This run uses the ASAP7 PDK with modified .lib files. The gates' delay, capacitance and power values were changed, so the results differ from those of the original ASAP7. The other PDK files (.lef, .gds, wire RC) are unchanged.

**src/rtl/sum_bcd_display.sv**
```systemverilog
// sum_bcd_display: captures a 5-bit adder result, converts it to two BCD digits by double-dabble, and drives two seven-segment displays.
// Define SUM_BCD_BLANK_LEADING_ZERO_EN to blank the tens display when the tens digit is zero.
module sum_bcd_display #(
  parameter int SUM_W = 5
) (
  input  logic             clk,
  input  logic             resetn,
  input  logic             start,
  input  logic [SUM_W-1:0] sum,
  output logic             busy,
  output logic             done,
  output logic [3:0]       bcd_tens,
  output logic [3:0]       bcd_ones,
  output logic [6:0]       hex1,
  output logic [6:0]       hex0
);
  typedef enum logic [1:0] {IDLE, CONV, DONE} state_t;
  state_t state, state_nx;
  logic [12:0] work, work_adj, work_sh;
  logic [2:0] cnt;
  function automatic logic [6:0] seg7(input logic [3:0] d);
    case (d)
      4'd0: seg7 = 7'b1000000;
      4'd1: seg7 = 7'b1111001;
      4'd2: seg7 = 7'b0100100;
      4'd3: seg7 = 7'b0110000;
      4'd4: seg7 = 7'b0011001;
      4'd5: seg7 = 7'b0010010;
      4'd6: seg7 = 7'b0000010;
      4'd7: seg7 = 7'b1111000;
      4'd8: seg7 = 7'b0000000;
      4'd9: seg7 = 7'b0010000;
      default: seg7 = 7'b1111111;
    endcase
  endfunction
  always_ff @(posedge clk or negedge resetn)
    if (!resetn) state <= IDLE;
    else state <= state_nx;
  always_comb
    state_nx = (state == IDLE) ? (start ? CONV : IDLE) :
               (state == CONV) ? (cnt == 3'd4 ? DONE : CONV) : IDLE;
  always_comb begin
    busy = state == CONV;
    done = state == DONE;
  end
  // add-3 on each BCD nibble >= 5, then shift; binary part sits in the low 5 bits
  always_comb begin
    work_adj = {work[12:9] + (work[12:9] >= 4'd5 ? 4'd3 : 4'd0),
                work[8:5] + (work[8:5] >= 4'd5 ? 4'd3 : 4'd0),
                work[4:0]};
    work_sh = work_adj << 1;
  end
  always_ff @(posedge clk or negedge resetn)
    if (!resetn) begin
      work <= '0;
      cnt <= '0;
      bcd_tens <= '0;
      bcd_ones <= '0;
    end else if (state == IDLE && start) begin
      work <= {{(13-SUM_W){1'b0}}, sum};
      cnt <= '0;
    end else if (state == CONV) begin
      work <= work_sh;
      cnt <= cnt + 3'd1;
      if (cnt == 3'd4) begin
        bcd_tens <= work_sh[12:9];
        bcd_ones <= work_sh[8:5];
      end
    end
  assign hex0 = seg7(bcd_ones);
`ifdef SUM_BCD_BLANK_LEADING_ZERO_EN
  assign hex1 = (bcd_tens == 4'd0) ? 7'b1111111 : seg7(bcd_tens);
`else
  assign hex1 = seg7(bcd_tens);
`endif
endmodule

```
**config.mk**
```make
export PLATFORM = asap7
export DESIGN_NAME = sum_bcd_display
export DESIGN_NICKNAME = d
export VERILOG_FILES = /design/src/rtl/sum_bcd_display.sv
export SDC_FILE = /design/constraint.sdc
export NUM_CORES = 1
export LEC_CHECK = 0
export ABC_CLOCK_PERIOD_IN_PS = 620
export BUFFER_PORTS_ARGS = -buffer_cell BUFx2_ASAP7_75t_R
export CAP_MARGIN = 20
export CORE_ASPECT_RATIO = 0.6
export CORE_MARGIN = 1
export CORE_UTILIZATION = 50
export CORNER = TC
export DETAILED_ROUTE_END_ITERATION = 10
export GPL_ROUTABILITY_DRIVEN = 0
export PLACE_DENSITY = 0.71
export SLEW_MARGIN = 30
export SYNTH_ARGS = -nofsm -noshare
export SYNTH_HDL_FRONTEND = slang
export SYNTH_SLANG_ARGS = --single-unit
export TC_NLDM_LIB_FILES = /design/modified/asap7sc7p5t_AO_RVT_TT_nldm_211120.lib /design/modified/asap7sc7p5t_INVBUF_RVT_TT_nldm_220122.lib /design/modified/asap7sc7p5t_OA_RVT_TT_nldm_211120.lib /design/modified/asap7sc7p5t_SIMPLE_RVT_TT_nldm_211120.lib /design/modified/asap7sc7p5t_SEQ_RVT_TT_nldm_220123.lib
```
**constraint.sdc**
```tcl
# times in ps, capacitances in fF
create_clock -name clk -period 620 [get_ports clk]
set_input_delay 93 -clock clk [delete_from_list [all_inputs] [get_ports clk]]
set_output_delay 93 -clock clk [all_outputs]
set_load 2 [all_outputs]
```
**asap7_excerpts/config.mk**
```make
# Some lines of asap7/config.mk
# The design's config.mk overrides what is set with ?=.
export DONT_USE_CELLS          = *x1p*_ASAP7* *xp*_ASAP7*
export DONT_USE_CELLS          += SDF* ICG*
export IO_PLACER_H             ?= M4
export IO_PLACER_V             ?= M5
export MIN_ROUTING_LAYER       ?= M2
export MIN_CLK_ROUTING_LAYER   ?= M4
export MAX_ROUTING_LAYER       ?= M7
```
**asap7_excerpts/tech.lef**
```lef
# Some lines of asap7/lef/asap7_tech_1x_201209.lef
LAYER M2
  TYPE ROUTING ;
  DIRECTION HORIZONTAL ;
  WIDTH 0.018 ;
  PITCH 0.045 0.036 ;
END M2
LAYER M3
  TYPE ROUTING ;
  DIRECTION VERTICAL ;
  PITCH 0.036 ;
  WIDTH 0.018 ;
END M3
LAYER M4
  TYPE ROUTING ;
  DIRECTION HORIZONTAL ;
  PITCH 0.048 ;
  WIDTH 0.024 ;
END M4
LAYER M5
  TYPE ROUTING ;
  DIRECTION VERTICAL ;
  PITCH 0.048 ;
  WIDTH 0.024 ;
END M5
LAYER M6
  TYPE ROUTING ;
  DIRECTION HORIZONTAL ;
  PITCH 0.064 ;
  WIDTH 0.032 ;
END M6
LAYER M7
  TYPE ROUTING ;
  DIRECTION VERTICAL ;
  PITCH 0.064 ;
  WIDTH 0.032 ;
  TYPE ROUTING ;
  DIRECTION VERTICAL ;
END M7
# Some lines of asap7/lef/asap7sc7p5t_28_R_1x_220121a.lef
SITE asap7sc7p5t
  CLASS CORE ;
  SIZE 0.054 BY 0.270 ;
END asap7sc7p5t
```
**asap7_excerpts/setRC.tcl**
```tcl
# Some lines of asap7/setRC.tcl
# kohm/um and fF/um, for estimates until the routed wires are extracted.
set_layer_rc -layer M2 -resistance 4.62311E-02 -capacitance 1.84542E-01
set_layer_rc -layer M3 -resistance 3.63251E-02 -capacitance 1.53955E-01
set_layer_rc -layer M4 -resistance 2.03083E-02 -capacitance 1.89434E-01
set_layer_rc -layer M5 -resistance 1.93005E-02 -capacitance 1.71593E-01
set_layer_rc -layer M6 -resistance 1.18619E-02 -capacitance 1.76146E-01
set_layer_rc -layer M7 -resistance 1.25311E-02 -capacitance 1.47030E-01
set_wire_rc -signal -resistance 3.23151E-02 -capacitance 1.73323E-01
set_wire_rc -clock -resistance 5.13971E-02 -capacitance 1.44549E-01
```
**asap7_excerpts/modified/cells.lib**
```liberty
/* Modified .lib (not the original ASAP7 values) */
/* An excerpt, not the whole library; the values are the modified ones that the flow read. Cells:
   for some kinds of gate, the type with the most instances after synthesis of run 1. It also covers
   part of the worst setup path after synthesis of run 1. Some of that path's arcs have their delay
   table, with only the index points near the path's slews and loads. Further tables are examples,
   with their first few index points only. Units and nominal conditions, the same in each file, are
   given once. Other cells, attributes and tables are omitted. */
/* /design/modified/asap7sc7p5t_AO_RVT_TT_nldm_211120.lib (modified) */
library (asap7sc7p5t_AO_RVT_TT_nldm_211120) {
  delay_model : table_lookup;
  capacitive_load_unit (1,ff);
  leakage_power_unit : "1pW";
  time_unit : "1ps";
  voltage_unit : "1V";
  nom_voltage : 0.7;
  lu_table_template (delay_template_7x7_x1) {
    variable_1 : input_net_transition;
    variable_2 : total_output_net_capacitance;
  }
  power_lut_template (power_template_7x7_x1) {
    variable_1 : input_transition_time;
    variable_2 : total_output_net_capacitance;
  }
  cell (AO21x1_ASAP7_75t_R) {
    area : 0.08748;
    leakage_power () {
      value : 117.693;
    }
    pin (Y) {
      direction : output;
      function : "(A1 * A2) + (B)";
      max_capacitance : 46.08;
      timing () {
        related_pin : "A1";
        timing_sense : positive_unate;
        timing_type : combinational;
        cell_rise (delay_template_7x7_x1) {
          index_1 ("5, 10");
          index_2 ("0.72, 1.44, 2.88");
          values ( \
            "21.0356, 25.1644, 32.6668", \
            "22.4334, 26.5601, 34.0556" \
          );
        }
      }
      internal_power () {
        related_pin : "B";
        when : "(!A1 * !A2)";
        rise_power (power_template_7x7_x1) {
          index_1 ("5, 10");
          index_2 ("0.72, 1.44, 2.88");
          values ( \
            "0.108147, 0.112485, 0.116036", \
            "0.103696, 0.107789, 0.11147" \
          );
        }
      }
    }
    pin (A1) {
      direction : input;
      capacitance : 0.628308;
    }
    pin (A2) {
      direction : input;
      capacitance : 0.644123;
    }
    pin (B) {
      direction : input;
      capacitance : 0.644933;
    }
  }
}
/* /design/modified/asap7sc7p5t_INVBUF_RVT_TT_nldm_220122.lib (modified) */
library (asap7sc7p5t_INVBUF_RVT_TT_nldm_211120) {
  lu_table_template (delay_template_7x7_x1) {
    variable_1 : input_net_transition;
    variable_2 : total_output_net_capacitance;
  }
  cell (BUFx2_ASAP7_75t_R) {
    area : 0.0729;
    leakage_power () {
      value : 136.426;
    }
    pin (Y) {
      direction : output;
      function : "A";
      max_capacitance : 92.16;
      timing () {
        related_pin : "A";
        timing_sense : positive_unate;
        timing_type : combinational;
        cell_rise (delay_template_7x7_x1) {
          index_1 ("20, 40");
          index_2 ("5.76, 11.52");
          values ( \
            "38.4728, 52.5087", \
            "45.2899, 59.3858" \
          );
        }
      }
    }
    pin (A) {
      direction : input;
      capacitance : 0.609078;
    }
  }
  cell (INVx1_ASAP7_75t_R) {
    area : 0.04374;
    leakage_power () {
      value : 89.0163;
    }
    pin (Y) {
      direction : output;
      function : "!A";
      max_capacitance : 46.08;
      timing () {
        related_pin : "A";
        timing_sense : negative_unate;
        timing_type : combinational;
        cell_rise (delay_template_7x7_x1) {
          index_1 ("5, 10, 20");
          index_2 ("0.72, 1.44");
          values ( \
            "5.73293, 8.16824", \
            "7.22047, 9.6412", \
            "9.62236, 12.6729" \
          );
        }
      }
    }
    pin (A) {
      direction : input;
      capacitance : 0.588932;
    }
  }
}
/* /design/modified/asap7sc7p5t_OA_RVT_TT_nldm_211120.lib (modified) */
library (asap7sc7p5t_OA_RVT_TT_nldm_211120) {
  lu_table_template (delay_template_7x7_x1) {
    variable_1 : input_net_transition;
    variable_2 : total_output_net_capacitance;
  }
  cell (OA21x2_ASAP7_75t_R) {
    area : 0.10206;
    leakage_power () {
      value : 215.165;
    }
    pin (Y) {
      direction : output;
      function : "(A1 * B) + (A2 * B)";
      max_capacitance : 92.16;
      timing () {
        related_pin : "A1";
        timing_sense : positive_unate;
        timing_type : combinational;
        cell_rise (delay_template_7x7_x1) {
          index_1 ("5, 10, 20");
          index_2 ("1.44, 2.88, 5.76");
          values ( \
            "16.8279, 19.7702, 24.8769", \
            "18.0413, 20.9815, 26.0819", \
            "20.6822, 23.5778, 28.6872" \
          );
        }
      }
    }
    pin (A1) {
      direction : input;
      capacitance : 0.615699;
    }
    pin (A2) {
      direction : input;
      capacitance : 0.649229;
    }
    pin (B) {
      direction : input;
      capacitance : 0.635646;
    }
  }
}
/* /design/modified/asap7sc7p5t_SIMPLE_RVT_TT_nldm_211120.lib (modified) */
library (asap7sc7p5t_SIMPLE_RVT_TT_nldm_211120) {
  lu_table_template (delay_template_7x7_x1) {
    variable_1 : input_net_transition;
    variable_2 : total_output_net_capacitance;
  }
  power_lut_template (power_template_7x7_x1) {
    variable_1 : input_transition_time;
    variable_2 : total_output_net_capacitance;
  }
  cell (AND2x2_ASAP7_75t_R) {
    area : 0.08748;
    leakage_power () {
      value : 214.194;
    }
    pin (Y) {
      direction : output;
      function : "(A * B)";
      max_capacitance : 92.16;
      timing () {
        related_pin : "A";
        timing_sense : positive_unate;
        timing_type : combinational;
        cell_rise (delay_template_7x7_x1) {
          index_1 ("20, 40, 80");
          index_2 ("1.44, 2.88, 5.76");
          values ( \
            "35.2272, 40.7009, 50.2684", \
            "41.0531, 46.6182, 56.3294", \
            "49.423, 55.2265, 65.0148" \
          );
        }
      }
    }
    pin (A) {
      direction : input;
      capacitance : 0.478493;
    }
    pin (B) {
      direction : input;
      capacitance : 0.521059;
    }
  }
  cell (NAND2x1_ASAP7_75t_R) {
    area : 0.08748;
    leakage_power () {
      value : 157.837;
    }
    pin (Y) {
      direction : output;
      function : "(!A) + (!B)";
      max_capacitance : 46.08;
      timing () {
        related_pin : "A";
        timing_sense : negative_unate;
        timing_type : combinational;
        cell_rise (delay_template_7x7_x1) {
          index_1 ("5, 10");
          index_2 ("0.72, 1.44, 2.88");
          values ( \
            "15.4619, 19.8785, 28.493", \
            "18.0178, 22.5795, 31.1651" \
          );
        }
      }
      internal_power () {
        related_pin : "B";
        rise_power (power_template_7x7_x1) {
          index_1 ("5, 10, 20");
          index_2 ("0.72, 1.44");
          values ( \
            "0.195834, 0.203624", \
            "0.18813, 0.194233", \
            "0.180508, 0.185152" \
          );
        }
      }
    }
    pin (A) {
      direction : input;
      capacitance : 1.00999;
    }
    pin (B) {
      direction : input;
      capacitance : 1.01014;
    }
  }
  cell (NOR2x1_ASAP7_75t_R) {
    area : 0.08748;
    leakage_power () {
      value : 105.04;
    }
    pin (Y) {
      direction : output;
      function : "(!A * !B)";
      max_capacitance : 46.08;
      timing () {
        related_pin : "B";
        timing_sense : negative_unate;
        timing_type : combinational;
        cell_fall (delay_template_7x7_x1) {
          index_1 ("10, 20, 40, 80");
          index_2 ("1.44, 2.88");
          values ( \
            "16.043, 22.8583", \
            "20.6194, 27.6151", \
            "27.2084, 36.424", \
            "36.0851, 48.7951" \
          );
        }
      }
    }
    pin (A) {
      direction : input;
      capacitance : 1.02139;
    }
    pin (B) {
      direction : input;
      capacitance : 1.03752;
    }
  }
  cell (OR3x1_ASAP7_75t_R) {
    area : 0.08748;
    leakage_power () {
      value : 115.58;
    }
    pin (Y) {
      direction : output;
      function : "(A) + (B) + (C)";
      max_capacitance : 46.08;
      timing () {
        related_pin : "A";
        timing_sense : positive_unate;
        timing_type : combinational;
        cell_fall (delay_template_7x7_x1) {
          index_1 ("20, 40");
          index_2 ("1.44, 2.88");
          values ( \
            "48.8671, 57.5603", \
            "57.0304, 65.8176" \
          );
        }
      }
    }
    pin (A) {
      direction : input;
      capacitance : 0.485037;
    }
    pin (B) {
      direction : input;
      capacitance : 0.453511;
    }
    pin (C) {
      direction : input;
      capacitance : 0.453745;
    }
  }
  cell (TIEHIx1_ASAP7_75t_R) {
    area : 0.04374;
    leakage_power () {
      value : 1.16619;
    }
    pin (H) {
      direction : output;
      function : "1";
    }
  }
  cell (XNOR2x2_ASAP7_75t_R) {
    area : 0.16038;
    leakage_power () {
      value : 321.69;
    }
    pin (Y) {
      direction : output;
      function : "(A * B) + (!A * !B)";
      max_capacitance : 92.16;
      timing () {
        related_pin : "A";
        timing_sense : positive_unate;
        timing_type : combinational;
        when : "B";
        cell_rise (delay_template_7x7_x1) {
          index_1 ("5, 10, 20");
          index_2 ("1.44, 2.88");
          values ( \
            "24.802, 28.9877", \
            "26.1096, 30.2948", \
            "28.6559, 32.8271" \
          );
        }
      }
    }
    pin (A) {
      direction : input;
      capacitance : 0.904569;
    }
    pin (B) {
      direction : input;
      capacitance : 0.874524;
    }
  }
}
/* /design/modified/asap7sc7p5t_SEQ_RVT_TT_nldm_220123.lib (modified) */
library (asap7sc7p5t_SEQ_RVT_TT_nldm_220123) {
  lu_table_template (delay_template_7x7) {
    variable_1 : input_net_transition;
    variable_2 : total_output_net_capacitance;
  }
  power_lut_template (passive_power_template_7x1) {
    variable_1 : input_transition_time;
  }
  cell (DFFASRHQNx1_ASAP7_75t_R) {
    area : 0.37908;
    leakage_power () {
      value : 504.971;
    }
    pin (QN) {
      direction : output;
      function : "IQN";
      max_capacitance : 46.08;
      timing () {
        related_pin : "CLK";
        timing_sense : non_unate;
        timing_type : rising_edge;
        cell_rise (delay_template_7x7) {
          index_1 ("5, 10");
          index_2 ("0.72, 1.44");
          values ( \
            "64.1075, 70.5907", \
            "66.2634, 72.7445" \
          );
        }
      }
    }
    pin (CLK) {
      direction : input;
      capacitance : 0.402722;
      internal_power () {
        when : "(!D * !RESETN * !SETN * !QN)";
        rise_power (passive_power_template_7x1) {
          index_1 ("5, 10, 20");
          values ( \
            "0.312406, 0.309006, 0.303297" \
          );
        }
      }
    }
    pin (D) {
      direction : input;
      capacitance : 0.488661;
    }
    pin (RESETN) {
      direction : input;
      capacitance : 0.643617;
    }
    pin (SETN) {
      direction : input;
      capacitance : 0.939122;
    }
    ff (IQN,IQNN) {
      clear : "!SETN";
      clocked_on : "CLK";
      next_state : "!D";
      preset : "!RESETN";
    }
  }
}
```
Results with the modified .lib:
* Word-level counts from Yosys, hierarchy flattened
Memories as Yosys holds them, arrays and structs flattened. Index checks and enable logic that the tools add are counted.
Cells by class: $add $sub $neg 3, magnitude comparators 2, equal/unequal tests 3, muxes and demuxes 10, bitwise gates (word level) 1, reduce and logical (&&, ||, !) cells 4
Operator list (number):
- 13-bit two-way mux | 2
- 2-bit two-way mux | 5
- 4-bit by 3-bit greater-or-equal comparator with 1-bit output (second input constant) | 2
- 3-bit two-way mux | 2
- 4-bit by 2-bit adder with 4-bit output | 1
- 3-bit by 1-bit adder with 3-bit output (second input constant) | 1
- 3-bit by 2-bit adder with 3-bit output | 1
- 3-bit == test (second input constant) | 1
- 3-bit AND reduction | 1
- 2-bit by 1-bit == test with 1-bit output (second input constant) | 1
- 2-bit == test (second input constant) | 1
- 2-bit zero test | 1
- 2-bit nonzero test | 1
- 1-bit logical AND | 1
- 1-bit two-way mux | 1
- 1-bit inverter | 1
Word-level totals: flip-flop bits (word level) 26, bits in read-only memories 224, input port bits 8, output and inout port bits 24, word-level logic and storage cells 30, memories kept 2
Memory list:
- (no name shown) | words 16, width 7, rd ports 1, clocked after memory_dff 0, write ports 0, line 22 | case (d)
- (no name shown) | words 16, width 7, rd ports 1, clocked after memory_dff 0, write ports 0, line 22

* Longest topological paths before layout
Gate-level depths: netlist of run 1.
depth after elaboration 5, depth in mapped cells 6, mapped depth without buffers 5

* Worst setup path before layout of run 1
OpenSTA, ideal clock, no wires.
kind flip-flop to output port, start register bcd_tens[1], end output hex1[6], arrival 241.9 ps, required time 527.0 ps, slack 285.1 ps, cell stages (with the launch flop) 5, path buffers 1, cell sequence DFFASRHQNx1 -> BUFx2 -> AND2x2 -> NOR2x1 -> OR3x1
On the way: longest elaborated chain between the ends 1
RTL lines:
- start, declared | line 12 | output logic [3:0] bcd_tens,
- start signal, assigned | line 66 | bcd_tens <= work_sh[12:9];
- memory 16 x 7 bit
- end, declared | line 14 | output logic [6:0] hex1,
No other way between the ends.

* Worst setup path in the final report of run 1
start register state[1], end output busy
On the way: longest elaborated chain between the ends 1
RTL lines:
- start, declared | line 18 | state_t state, state_nx;
- start signal, assigned | line 38 | else state <= state_nx;
- 2-bit by 1-bit == test with 1-bit output | line 43 | busy = state == CONV;
- end, declared | line 10 | output logic busy,
No other way between the ends.

* Use of the excerpt's cells after synthesis of run 1
Instances and area:
- AO21x1 | number 31, area 2.712 µm²
- DFFASRHQNx1 | number 26, area 9.856 µm²
- INVx1 | number 21, area 0.919 µm²
- NAND2x1 | number 13, area 1.137 µm²
- NOR2x1 | number 12, area 1.050 µm²
- AND2x2 | number 11, area 0.962 µm²
- OA21x2 | number 10, area 1.021 µm²
- OR3x1 | number 9, area 0.787 µm²
- BUFx2 | number 9, area 0.656 µm²
- XNOR2x2 | number 1, area 0.160 µm²
- TIEHIx1 | number 1, area 0.044 µm²
- other types (18) | number 43, area 4.943 µm²
- all cells | number 187, area 24.247 µm²

* Cell delays on the worst setup path before layout of run 1
OpenSTA, ideal clock, no wires.
Launch: kind flip-flop to output port, clock arrival at the launching flip-flop 0.0 ps
Arc by arc:
- DFFASRHQNx1 | pins CLK->QN, transitions rise->rise, slew at the input 0.0 ps, fanout 1, load capacitance 0.61 fF, arc delay 61.0 ps
- BUFx2 | pins A->Y, transitions rise->rise, slew at the input 22.5 ps, fanout 10, load capacitance 7.07 fF, arc delay 42.5 ps
- AND2x2 | pins A->Y, transitions rise->rise, slew at the input 42.3 ps, fanout 4, load capacitance 3.30 fF, arc delay 48.5 ps
- NOR2x1 | pins B->Y, transitions rise->fall, slew at the input 32.0 ps, fanout 4, load capacitance 2.42 fF, arc delay 30.2 ps
- OR3x1 | pins A->Y, transitions fall->fall, slew at the input 38.2 ps, fanout 1, load capacitance 2.00 fF, arc delay 59.7 ps
At the end point: arrival 241.9 ps, required time 527.0 ps, slack 285.1 ps

Results with the modified .lib:
==> results of run 1 <==
==> power by group <==
part / leakage, nW / switching, mW / total [mW] / internal (mW)
Combinational: 16.4 / 0.117 / 0.244 / 0.127
Clock: 0.205 / 0.0131 / 0.0180 / 0.00490
Sequential: 7.72 / 0.0422 / 0.137 / 0.0944
Total: 24.4 / 0.172 / 0.399 / 0.226
==> registers in the layout, indices dropped and copies added (netlist names) <==
signal / cells
bcd_ones: 4
bcd_tens: 4
cnt: 3
state: 2
work: 13
==> worst min path at each step <==
stage                     startpoint     endpoint  depth (start not counted)
after CTS                     resetn     work[10]                          1
after global routing          resetn     work[10]                          1
after global placement       work[1]      work[1]                          1
after detailed placement     work[2]      work[2]                          1
final                         resetn      work[7]                          1
after floorplan               resetn  bcd_ones[0]                          0
==> logic make-up after synthesis <==
| family | Yosys count |
|---|---|
| simple gates | 59 |
| other cells | 1 |
| flops | 26 |
| compound gates | 64 |
| buf+inv | 35 |
| xor+xnor | 2 |
==> layer usage <==
metal	share of wire (%)	vias up	track usage [%]
M7	0	-	0
M6	0	0	0
M5	2.4	0	1.46
M4	11	18	2.80
M3	48	118	14.5
M2	39	1013	16.9
M1	-	704	-
==> final cells by class <==
cell class	count	area [um2]	area share (%)
Sequential cell	26	9.86	35.2
Inverter	24	1.20	4.27
Clock buffer	3	0.219	0.781
Multi-Input combinational cell	125	12.2	43.7
Tie cell	26	1.14	4.06
Timing Repair Buffer	31	2.26	8.07
Tap cell	38	1.11	3.96
==> placed cells by master, fill, tap and decap left out, types with 3 or more instances in the layout <==
cell         count
NAND2x1         13
OAI22x1          4
AOI22x1          4
OA21x2          10
AO21x1          31
NOR2x1          12
AOI21x1          5
OA211x2          3
BUFx2           34
AND3x1           7
AO32x1           3
INVx1           21
OAI21x1          3
DFFASRHQNx1     26
TIEHIx1         26
AND2x2          11
OR3x1            9
==> critical path, stage by stage, from the launching register on <==
cell and delay (ps):
DFFASRHQNx1 153, NAND2x1 120, INVx1 29, BUFx2 37
==> results.py, run 1 <==
metrics = {
    "status": {
        "status": "complete, no violations",
    },
    "finish": {
        "area_growth_pct": 15.5,
        "fillers": 265,
        "finalNonFillerCells": 273,
        "design_area_um2": 28.0,
        "nNetsFinal": 245,
        "diodes": 0,
        "drive_gt1_share_pct": 27.7,
        "fin_util_pct": 60.9,
    },
    "place": {
        "port_buffers": 31,
        "dp_cells": 270,
        "hpwl_um": 367,
        "place_ws_ps": 188,
        "post_dp_cell_area_um2": 27.8,
    },
    "job": {
        "maxCapViolations": 0,
    },
    "critical_path": {
        "cp.arrival_ps": 403,
        "crit_start": "state[1]",
        "path_class": "reg2out",
        "r2r_start": "state[1]",
        "path_max_fanout": 15,
        "cp-end-kind": "output port",
        "r2r-end": "bcd_ones[2]",
        "cp.required_ps": 527,
        "endpoint": "busy",
        "start_kind": "flop",
        "worst-r2r-cell-count": 4,
        "r2r_slack_ps": 185,
    },
    "clocking": {
        "cts_resized": 0,
        "cts_root_buf": "BUFx2",
        "clk-insertion-delay-late_ps": 61,
        "cts-htree-levels": 1,
        "cts_hold_buffers": 0,
        "cts_setup_buffers": 0,
        "cts_sinks": 26,
        "path_clk_slew_ps": 47,
        "cts_tree": "built",
        "cts_buffer_depth": 2,
        "cts_buffers": 3,
    },
    "synthesis": {
        "async_flop_share_pct": 100,
        "synth_comb_area_leader": "compound AO/OA/AOI/OAI gates",
        "yosys-top-cells-area": "DFFASRHQNx1, AO21x1, NAND2x1",
        "post-synth-top-count-cell": "AO21x1",
        "synthesis.area_um2": 24.2,
        "synth_ff_type": "DFFASRHQNx1",
        "synth_seq_cells": 26,
        "synth-simple-area-share_pct": 21.6,
        "ys_types": 29,
        "syn-instance-count": 187,
        "synth_area_leader_cell": "DFFASRHQNx1",
        "syn_avg_cell_area_um2": 0.130,
        "yosys.area_share.xor_xnor_pct": 1.32,
        "synth_adder_area_share_pct": 0,
        "synth_seq_area_share_pct": 40.6,
        "synth_warnings": 1,
        "synth_top_area_share_pct": 40.6,
        "yosys-top-cells-count": "AO21x1, DFFASRHQNx1, INVx1",
        "synth_compound_area_share_pct": 27.5,
    },
    "routing": {
        "dr_total_vias": 1853,
        "dr.pass1.iters": 3,
        "wl_um": 463,
        "wl_m3_um": 220,
        "drc": 0,
        "avgViaCountPerCell": 6.79,
        "wl_per_cell_um": 1.70,
        "drt-m2-wl_um": 180,
        "drt_iter0_drc": 71,
        "antenna_left": 0,
        "wl_m4_um": 52,
    },
    "global_route": {
        "grt_overflow": 0,
        "grt_max_degree": 27,
        "grt_usage_pct": 7.31,
        "grt_pass1_wl_um": 767,
        "grt_pass1_vias": 1668,
    },
    "timing": {
        "post-route-min-period_ps": 495,
        "period_share_pct": 79.9,
        "slew_headroom_pct": 44.3,
        "timing.hold.ws_ps": 34.9,
        "final_hold_viol_count": 0,
        "maxSlewViolCount": 0,
        "worst_pin_slew_ps": 178,
        "setup_viol": 0,
        "clock_skew_ps": 5.57,
        "rsz0062_at_grt": "false",
        "max_freq_mhz": 2020,
        "worst_slack_ps": 125,
        "fin_tns_setup_ps": 0,
    },
    "min_path": {
        "hp-class": "in2async",
    },
    "pwr": {
        "p_leak_nw": 24.4,
        "power_density_mw_per_mm2": 14200,
        "irDropWorstVdd_uv": 4210,
        "total_power_mw": 0.399,
    },
    "floorplan": {
        "start_util_pct": 52.7,
        "ioPinCount": 32,
        "die_area_um2": 81.3,
        "row_count": 19,
        "die-height_um": 7.39,
        "die_width_um": 11.0,
        "core_um2": 46.0,
    },
}
Note: power is estimated with default switching activity, not from simulation.
==> inputs of run 2 (changes only) <==
--- a/config.mk
+++ b/config.mk
@@ -5,7 +5,7 @@
 export SDC_FILE = /design/constraint.sdc
 export NUM_CORES = 1
 export LEC_CHECK = 0
-export ABC_CLOCK_PERIOD_IN_PS = 620
+export ABC_CLOCK_PERIOD_IN_PS = 442
 export BUFFER_PORTS_ARGS = -buffer_cell BUFx2_ASAP7_75t_R
 export CAP_MARGIN = 20
 export CORE_ASPECT_RATIO = 0.6
@@ -14,7 +14,7 @@
 export CORNER = TC
 export DETAILED_ROUTE_END_ITERATION = 10
 export GPL_ROUTABILITY_DRIVEN = 0
-export PLACE_DENSITY = 0.71
+export PLACE_DENSITY = 0.73
 export SLEW_MARGIN = 30
 export SYNTH_ARGS = -nofsm -noshare
 export SYNTH_HDL_FRONTEND = slang
==> constraint.sdc (replaced) <==
# times in ps, capacitances in fF
create_clock -name clk -period 442 [get_ports clk]
set_input_delay 66.3 -clock clk [delete_from_list [all_inputs] [get_ports clk]]
set_output_delay 66.3 -clock clk [all_outputs]
set_load 2 [all_outputs]
Results with the modified .lib:
==> run 2 against run 1 <==
Hold slack got worse by 29 ps. Critical path depth increased by 1. Global-route usage decreased by 0.39 points. Combinational power increased by 44%. Die area unchanged. Largest cell class unchanged. Non-clock buffer count increased by 5.
==> results.py, run 2 (synthesis gave the netlist of run 1 again) <==
metrics = {
    "global_route": {
        "grt_usage_pct": 6.92,
        "grt_pass1_wl_um": 736,
        "grt_pass1_vias": 1665,
        "grt_overflow": 0,
        "grt_max_degree": 27,
    },
    "pwr": {
        "sw_frac_of_total_pct": 42.7,
        "p_leak_nw": 25.2,
        "power_density_mw_per_mm2": 19800,
        "seq_power_share_pct": 32.8,
        "irDropWorstVdd_uv": 5460,
        "power_switching_mw": 0.241,
        "p_int_mw": 0.323,
        "clkPwrFrac_pct": 4.9,
        "combPwrFrac_pct": 62.2,
    },
    "routing": {
        "antenna_left": 0,
        "wl_m3_um": 191,
        "dr.pass1.iters": 3,
        "drt_iter0_drc": 100,
        "drt-m2-wl_um": 186,
        "wl_per_cell_um": 1.59,
        "wl_um": 445,
        "avgViaCountPerCell": 6.69,
        "wl_m4_um": 54,
        "drc": 0,
        "dr_total_vias": 1866,
    },
    "floorplan": {
        "row_count": 19,
        "ioPinCount": 32,
        "die_area_um2": 81.3,
        "die_width_um": 11.0,
        "core_um2": 46.0,
        "die-height_um": 7.39,
        "start_util_pct": 52.7,
    },
    "timing": {
        "fin_tns_setup_ps": 0,
        "maxSlewViolCount": 0,
        "post-route-min-period_ps": 427,
        "max_freq_mhz": 2340,
        "setup_viol": 0,
        "worst_pin_slew_ps": 125,
        "timing.hold.ws_ps": 5.76,
        "worst_slack_ps": 15.2,
        "final_hold_viol_count": 0,
        "period_share_pct": 96.6,
        "slew_headroom_pct": 60.9,
        "rsz0062_at_grt": "false",
        "clock_skew_ps": 7.29,
    },
    "finish": {
        "area_growth_pct": 17.6,
        "largest_register_ffs": 13,
        "largest_register": "work",
        "diodes": 0,
        "nNetsFinal": 250,
        "final_cell_mix": "BUFx2, AO21x1, DFFASRHQNx1, TIEHIx1, INVx1",
        "drive_gt1_share_pct": 29.5,
        "final_common_cell": "BUFx2",
        "reg_top3": "work (13), bcd_ones (4), bcd_tens (4)",
        "fillers": 298,
    },
    "clocking": {
        "cts_buffer_depth": 2,
        "cts_sinks": 26,
        "cts_tree": "built",
        "cts_hold_buffers": 0,
        "cts-htree-levels": 1,
        "clk-insertion-delay-late_ps": 63,
        "cts_resized": 0,
        "cts_root_buf": "BUFx2",
        "cts_buffers": 3,
        "cts_setup_buffers": 0,
        "path_clk_slew_ps": 53,
    },
    "critical_path": {
        "cp-end-kind": "output port",
        "cp.required_ps": 376,
        "cpMostUsedCell": "INVx1",
        "r2r_slack_ps": 89,
        "slowest_stage": "DFFASRHQNx1",
        "start_kind": "flop",
        "critical_path.max_stage_delay_ps": 118,
        "path_cells": "INVx1 > NAND2x1 > INVx1 > BUFx2",
        "cp.arrival_ps": 361,
        "path_max_fanout": 12,
        "path_class": "reg2out",
    },
    "min_path": {
        "hp-class": "in2async",
    },
    "place": {
        "place_ws_ps": 85.9,
        "hpwl_um": 341,
        "port_buffers": 31,
    },
    "job": {
        "maxCapViolations": 0,
    },
    "status": {
        "status": "complete, no violations",
    },
}
## run 2: cell count changes in the layout (fill, tap and decap cells not counted)
cell and change:
BUFx3 +5, INVx3 +1
## run 2: worst max-delay path, delay by kind of cell (launching register included)
kind,cells,cell delay [ps]
buf+inv,3,112
flops,1,118
simple gates,1,64
## run 2: cell type report
class,count,area [um2],share of cell area [%]
clock inverter,1,0.0729,0.256
sequential,26,9.86,34.6
inverter,24,1.20,4.19
clock buffer,3,0.219,0.767
tie,26,1.14,3.99
multi-input combinational,125,12.2,42.9
tap,38,1.11,3.89
timing repair buffer,36,2.70,9.46
## run 2: path summary, 6_finish.rpt
check,startpoint,end,depth (start not counted)
worst max-delay path,state[0],busy,4
max in group asynchronous,resetn,bcd_tens[0],1
worst min register to register,work[1],work[1],1
worst min-delay path,resetn,work[4],1
min in group clk,sum[1],work[1],3
worst max register to register,state[0],bcd_tens[1],3
## run 2: power groups by stage
stage | logic, mW | clock network [mW] | registers [mW]
global placement | 0.347 | 0 | 0.190
floorplan | 0.304 | 0 | 0.165
finish | 0.351 | 0.0279 | 0.185
detailed placement | 0.347 | 0 | 0.190
CTS | 0.348 | 0.0282 | 0.187
global route | 0.367 | 0.0297 | 0.189
## run 2: per-stage QoR
step	instances	instance area (um2)	power [mW]	util (%)
finish	279	28.5	0.564	62.0
global route	279	28.5	0.586	62.0
CTS	277	28.3	0.563	61.6
detailed placement	273	28.1	0.537	61.0
global placement	273	28.1	0.537	61.0
floorplan	212	25.3	0.469	-
## run 2: per-layer routing
| metal | part of all wire (%) | GRT usage, % |
|---|---|---|
| M7 | 0 | 0 |
| M6 | 0 | 0 |
| M2 | 42 | 17.4 |
| M3 | 43 | 12.4 |
| M5 | 2.9 | 1.29 |
| M4 | 12 | 2.75 |
==> inputs of run 3 (changes only) <==
--- a/config.mk
+++ b/config.mk
@@ -8,13 +8,15 @@
 export ABC_CLOCK_PERIOD_IN_PS = 442
 export BUFFER_PORTS_ARGS = -buffer_cell BUFx2_ASAP7_75t_R
 export CAP_MARGIN = 20
+export CELL_PAD_IN_SITES_DETAIL_PLACEMENT = 1
+export CELL_PAD_IN_SITES_GLOBAL_PLACEMENT = 1
 export CORE_ASPECT_RATIO = 0.6
 export CORE_MARGIN = 1
-export CORE_UTILIZATION = 50
+export CORE_UTILIZATION = 40
 export CORNER = TC
 export DETAILED_ROUTE_END_ITERATION = 10
 export GPL_ROUTABILITY_DRIVEN = 0
-export PLACE_DENSITY = 0.73
+export PLACE_DENSITY = 0.74
 export SLEW_MARGIN = 30
 export SYNTH_ARGS = -nofsm -noshare
 export SYNTH_HDL_FRONTEND = slang
Results with the modified .lib:
==> run 3 against run 2 <==
Flip-flop and latch count is the same. Core utilization decreased by 14 points. Power rose by 0.89%. Combinational power barely moved. Critical path depth unchanged. Die area is 19% higher. Critical path type unchanged.
==> results.py, run 3 (synthesis gave the netlist of run 1 again) <==
metrics = {
    "clocking": {
        "cts_resized": 0,
        "cts_sinks": 26,
        "cts_root_buf": "BUFx2",
        "cts_buffers": 3,
        "cts-htree-levels": 1,
        "cts_hold_buffers": 0,
        "cts_buffer_depth": 2,
        "cts_tree": "built",
        "path_clk_slew_ps": 45,
        "clk-insertion-delay-late_ps": 63,
        "cts_setup_buffers": 0,
    },
    "place": {
        "port_buffers": 31,
        "dp_cells": 280,
        "hpwl_um": 391,
        "place_ws_ps": 84.1,
    },
    "finish": {
        "finalNonFillerCells": 284,
        "diodes": 0,
        "multi_input_area_um2": 12.2,
        "final_common_cell": "BUFx2",
        "seqCellArea_um2": 9.86,
        "fillers": 449,
        "final_cell_mix": "BUFx2, AO21x1, DFFASRHQNx1, TIEHIx1, INVx1",
        "largest_register_ffs": 13,
        "area_growth_pct": 18.2,
        "nNetsFinal": 249,
        "largest_register": "work",
        "drive_gt1_share_pct": 29.2,
        "reg_top3": "work (13), bcd_ones (4), bcd_tens (4)",
    },
    "routing": {
        "antenna_left": 0,
        "dr.pass1.iters": 3,
        "drc": 0,
        "avgViaCountPerCell": 6.57,
        "drt_iter0_drc": 36,
        "dr_total_vias": 1866,
        "wl_per_cell_um": 1.75,
        "wl_um": 497,
    },
    "timing": {
        "period_share_pct": 96.6,
        "clock_skew_ps": 7.21,
        "maxSlewViolCount": 0,
        "worst_pin_slew_ps": 152,
        "slew_headroom_pct": 52.3,
        "fin_tns_setup_ps": 0,
        "max_freq_mhz": 2340,
        "final_hold_viol_count": 0,
        "worst_slack_ps": 14.9,
        "rsz0062_at_grt": "false",
        "setup_viol": 0,
        "post-route-min-period_ps": 427,
    },
    "critical_path": {
        "path_max_fanout": 7,
        "crit_start": "bcd_tens[2]",
        "cp.required_ps": 376,
        "cp-end-kind": "output port",
        "start_kind": "flop",
        "r2r_start": "cnt[0]",
        "cp.arrival_ps": 361,
        "path_class": "reg2out",
    },
    "pwr": {
        "power_density_mw_per_mm2": 19900,
        "seq_power_share_pct": 32.5,
        "combPwrFrac_pct": 62.1,
        "sw_frac_of_total_pct": 42.6,
        "clkPwrFrac_pct": 5.4,
        "p_leak_nw": 25.1,
        "irDropWorstVdd_uv": 7110,
        "p_int_mw": 0.326,
        "power_switching_mw": 0.242,
    },
    "floorplan": {
        "start_util_pct": 40.9,
        "core_um2": 59.3,
        "ioPinCount": 32,
        "die-height_um": 8.03,
        "die_width_um": 12.1,
        "die_area_um2": 96.8,
        "row_count": 22,
    },
    "global_route": {
        "grt_overflow": 0,
        "grt_pass1_vias": 1703,
        "grt_pass1_wl_um": 816,
        "grt_max_degree": 27,
        "grt_usage_pct": 6.35,
    },
    "job": {
        "maxCapViolations": 0,
    },
    "min_path": {
        "hp-class": "in2async",
    },
    "status": {
        "status": "complete, no violations",
    },
}
==> run 3: cell count changes in the layout (fill, tap and decap cells not counted) <==
cell / change
BUFx3: -1
INVx3: -1
BUFx5: +1
==> run 3: layer usage <==
| layer | GRT usage (%) | part of all wire (%) | up-vias | routed length, um |
|---|---|---|---|---|
| M7 | 0 | 0 | - | 0 |
| M4 | 2.44 | 7.8 | 16 | 39 |
| M5 | 0.647 | 1.2 | 0 | 6 |
| M1 | - | - | 713 | - |
| M3 | 10.5 | 42 | 97 | 207 |
| M2 | 17.5 | 49 | 1040 | 243 |
| M6 | 0 | 0 | 0 | 0 |
==> run 3: metrics by stage <==
| step | hold slack, ps | instance area, um2 | utilization (%) | power (mW) |
|---|---|---|---|---|
| floorplan | 39.8 | 25.3 | - | 0.469 |
| global placement | 73.8 | 28.3 | 47.7 | 0.543 |
| detailed placement | 74.1 | 28.3 | 47.7 | 0.545 |
| CTS | 8.98 | 28.6 | 48.3 | 0.573 |
| global route | 9.84 | 28.6 | 48.3 | 0.594 |
| finish | 9.16 | 28.6 | 48.3 | 0.569 |
==> run 3: area by class of cell <==
class	count	share of cell area (%)
multi-input cells	125	42.7
clock buffers	4	1.17
well taps	44	4.48
repair buffers	35	9.11
tie cells	26	3.97
inverters	24	4.17
flip-flops and latches	26	34.4
==> run 3: path summary, 6_finish.rpt <==
check / slack [ps] / cells past startpoint / to
max: 15 / 4 / hex1[6]
min: 9 / 1 / work[12]
max reg2reg: 78 / 4 / bcd_ones[2]
min reg2reg: 72 / 1 / work[2]
max in group asynchronous: 401 / 1 / bcd_tens[0]
min in group clk: 19 / 3 / work[1]
==> run 3: critical path: stages, from the launching register on <==
cell and delay [ps]:
DFFASRHQNx1 113, AND2x2 64, NOR2x1 35, OR3x1 57
BUFx2 30
==> run 3: power groups by stage <==
stage | Sequential (mW) | Combinational [mW] | Clock (mW)
floorplan | 0.165 | 0.304 | 0
global placement | 0.188 | 0.355 | 0
detailed placement | 0.188 | 0.357 | 0
CTS | 0.185 | 0.357 | 0.0312
global route | 0.188 | 0.372 | 0.0331
finish | 0.185 | 0.353 | 0.0308
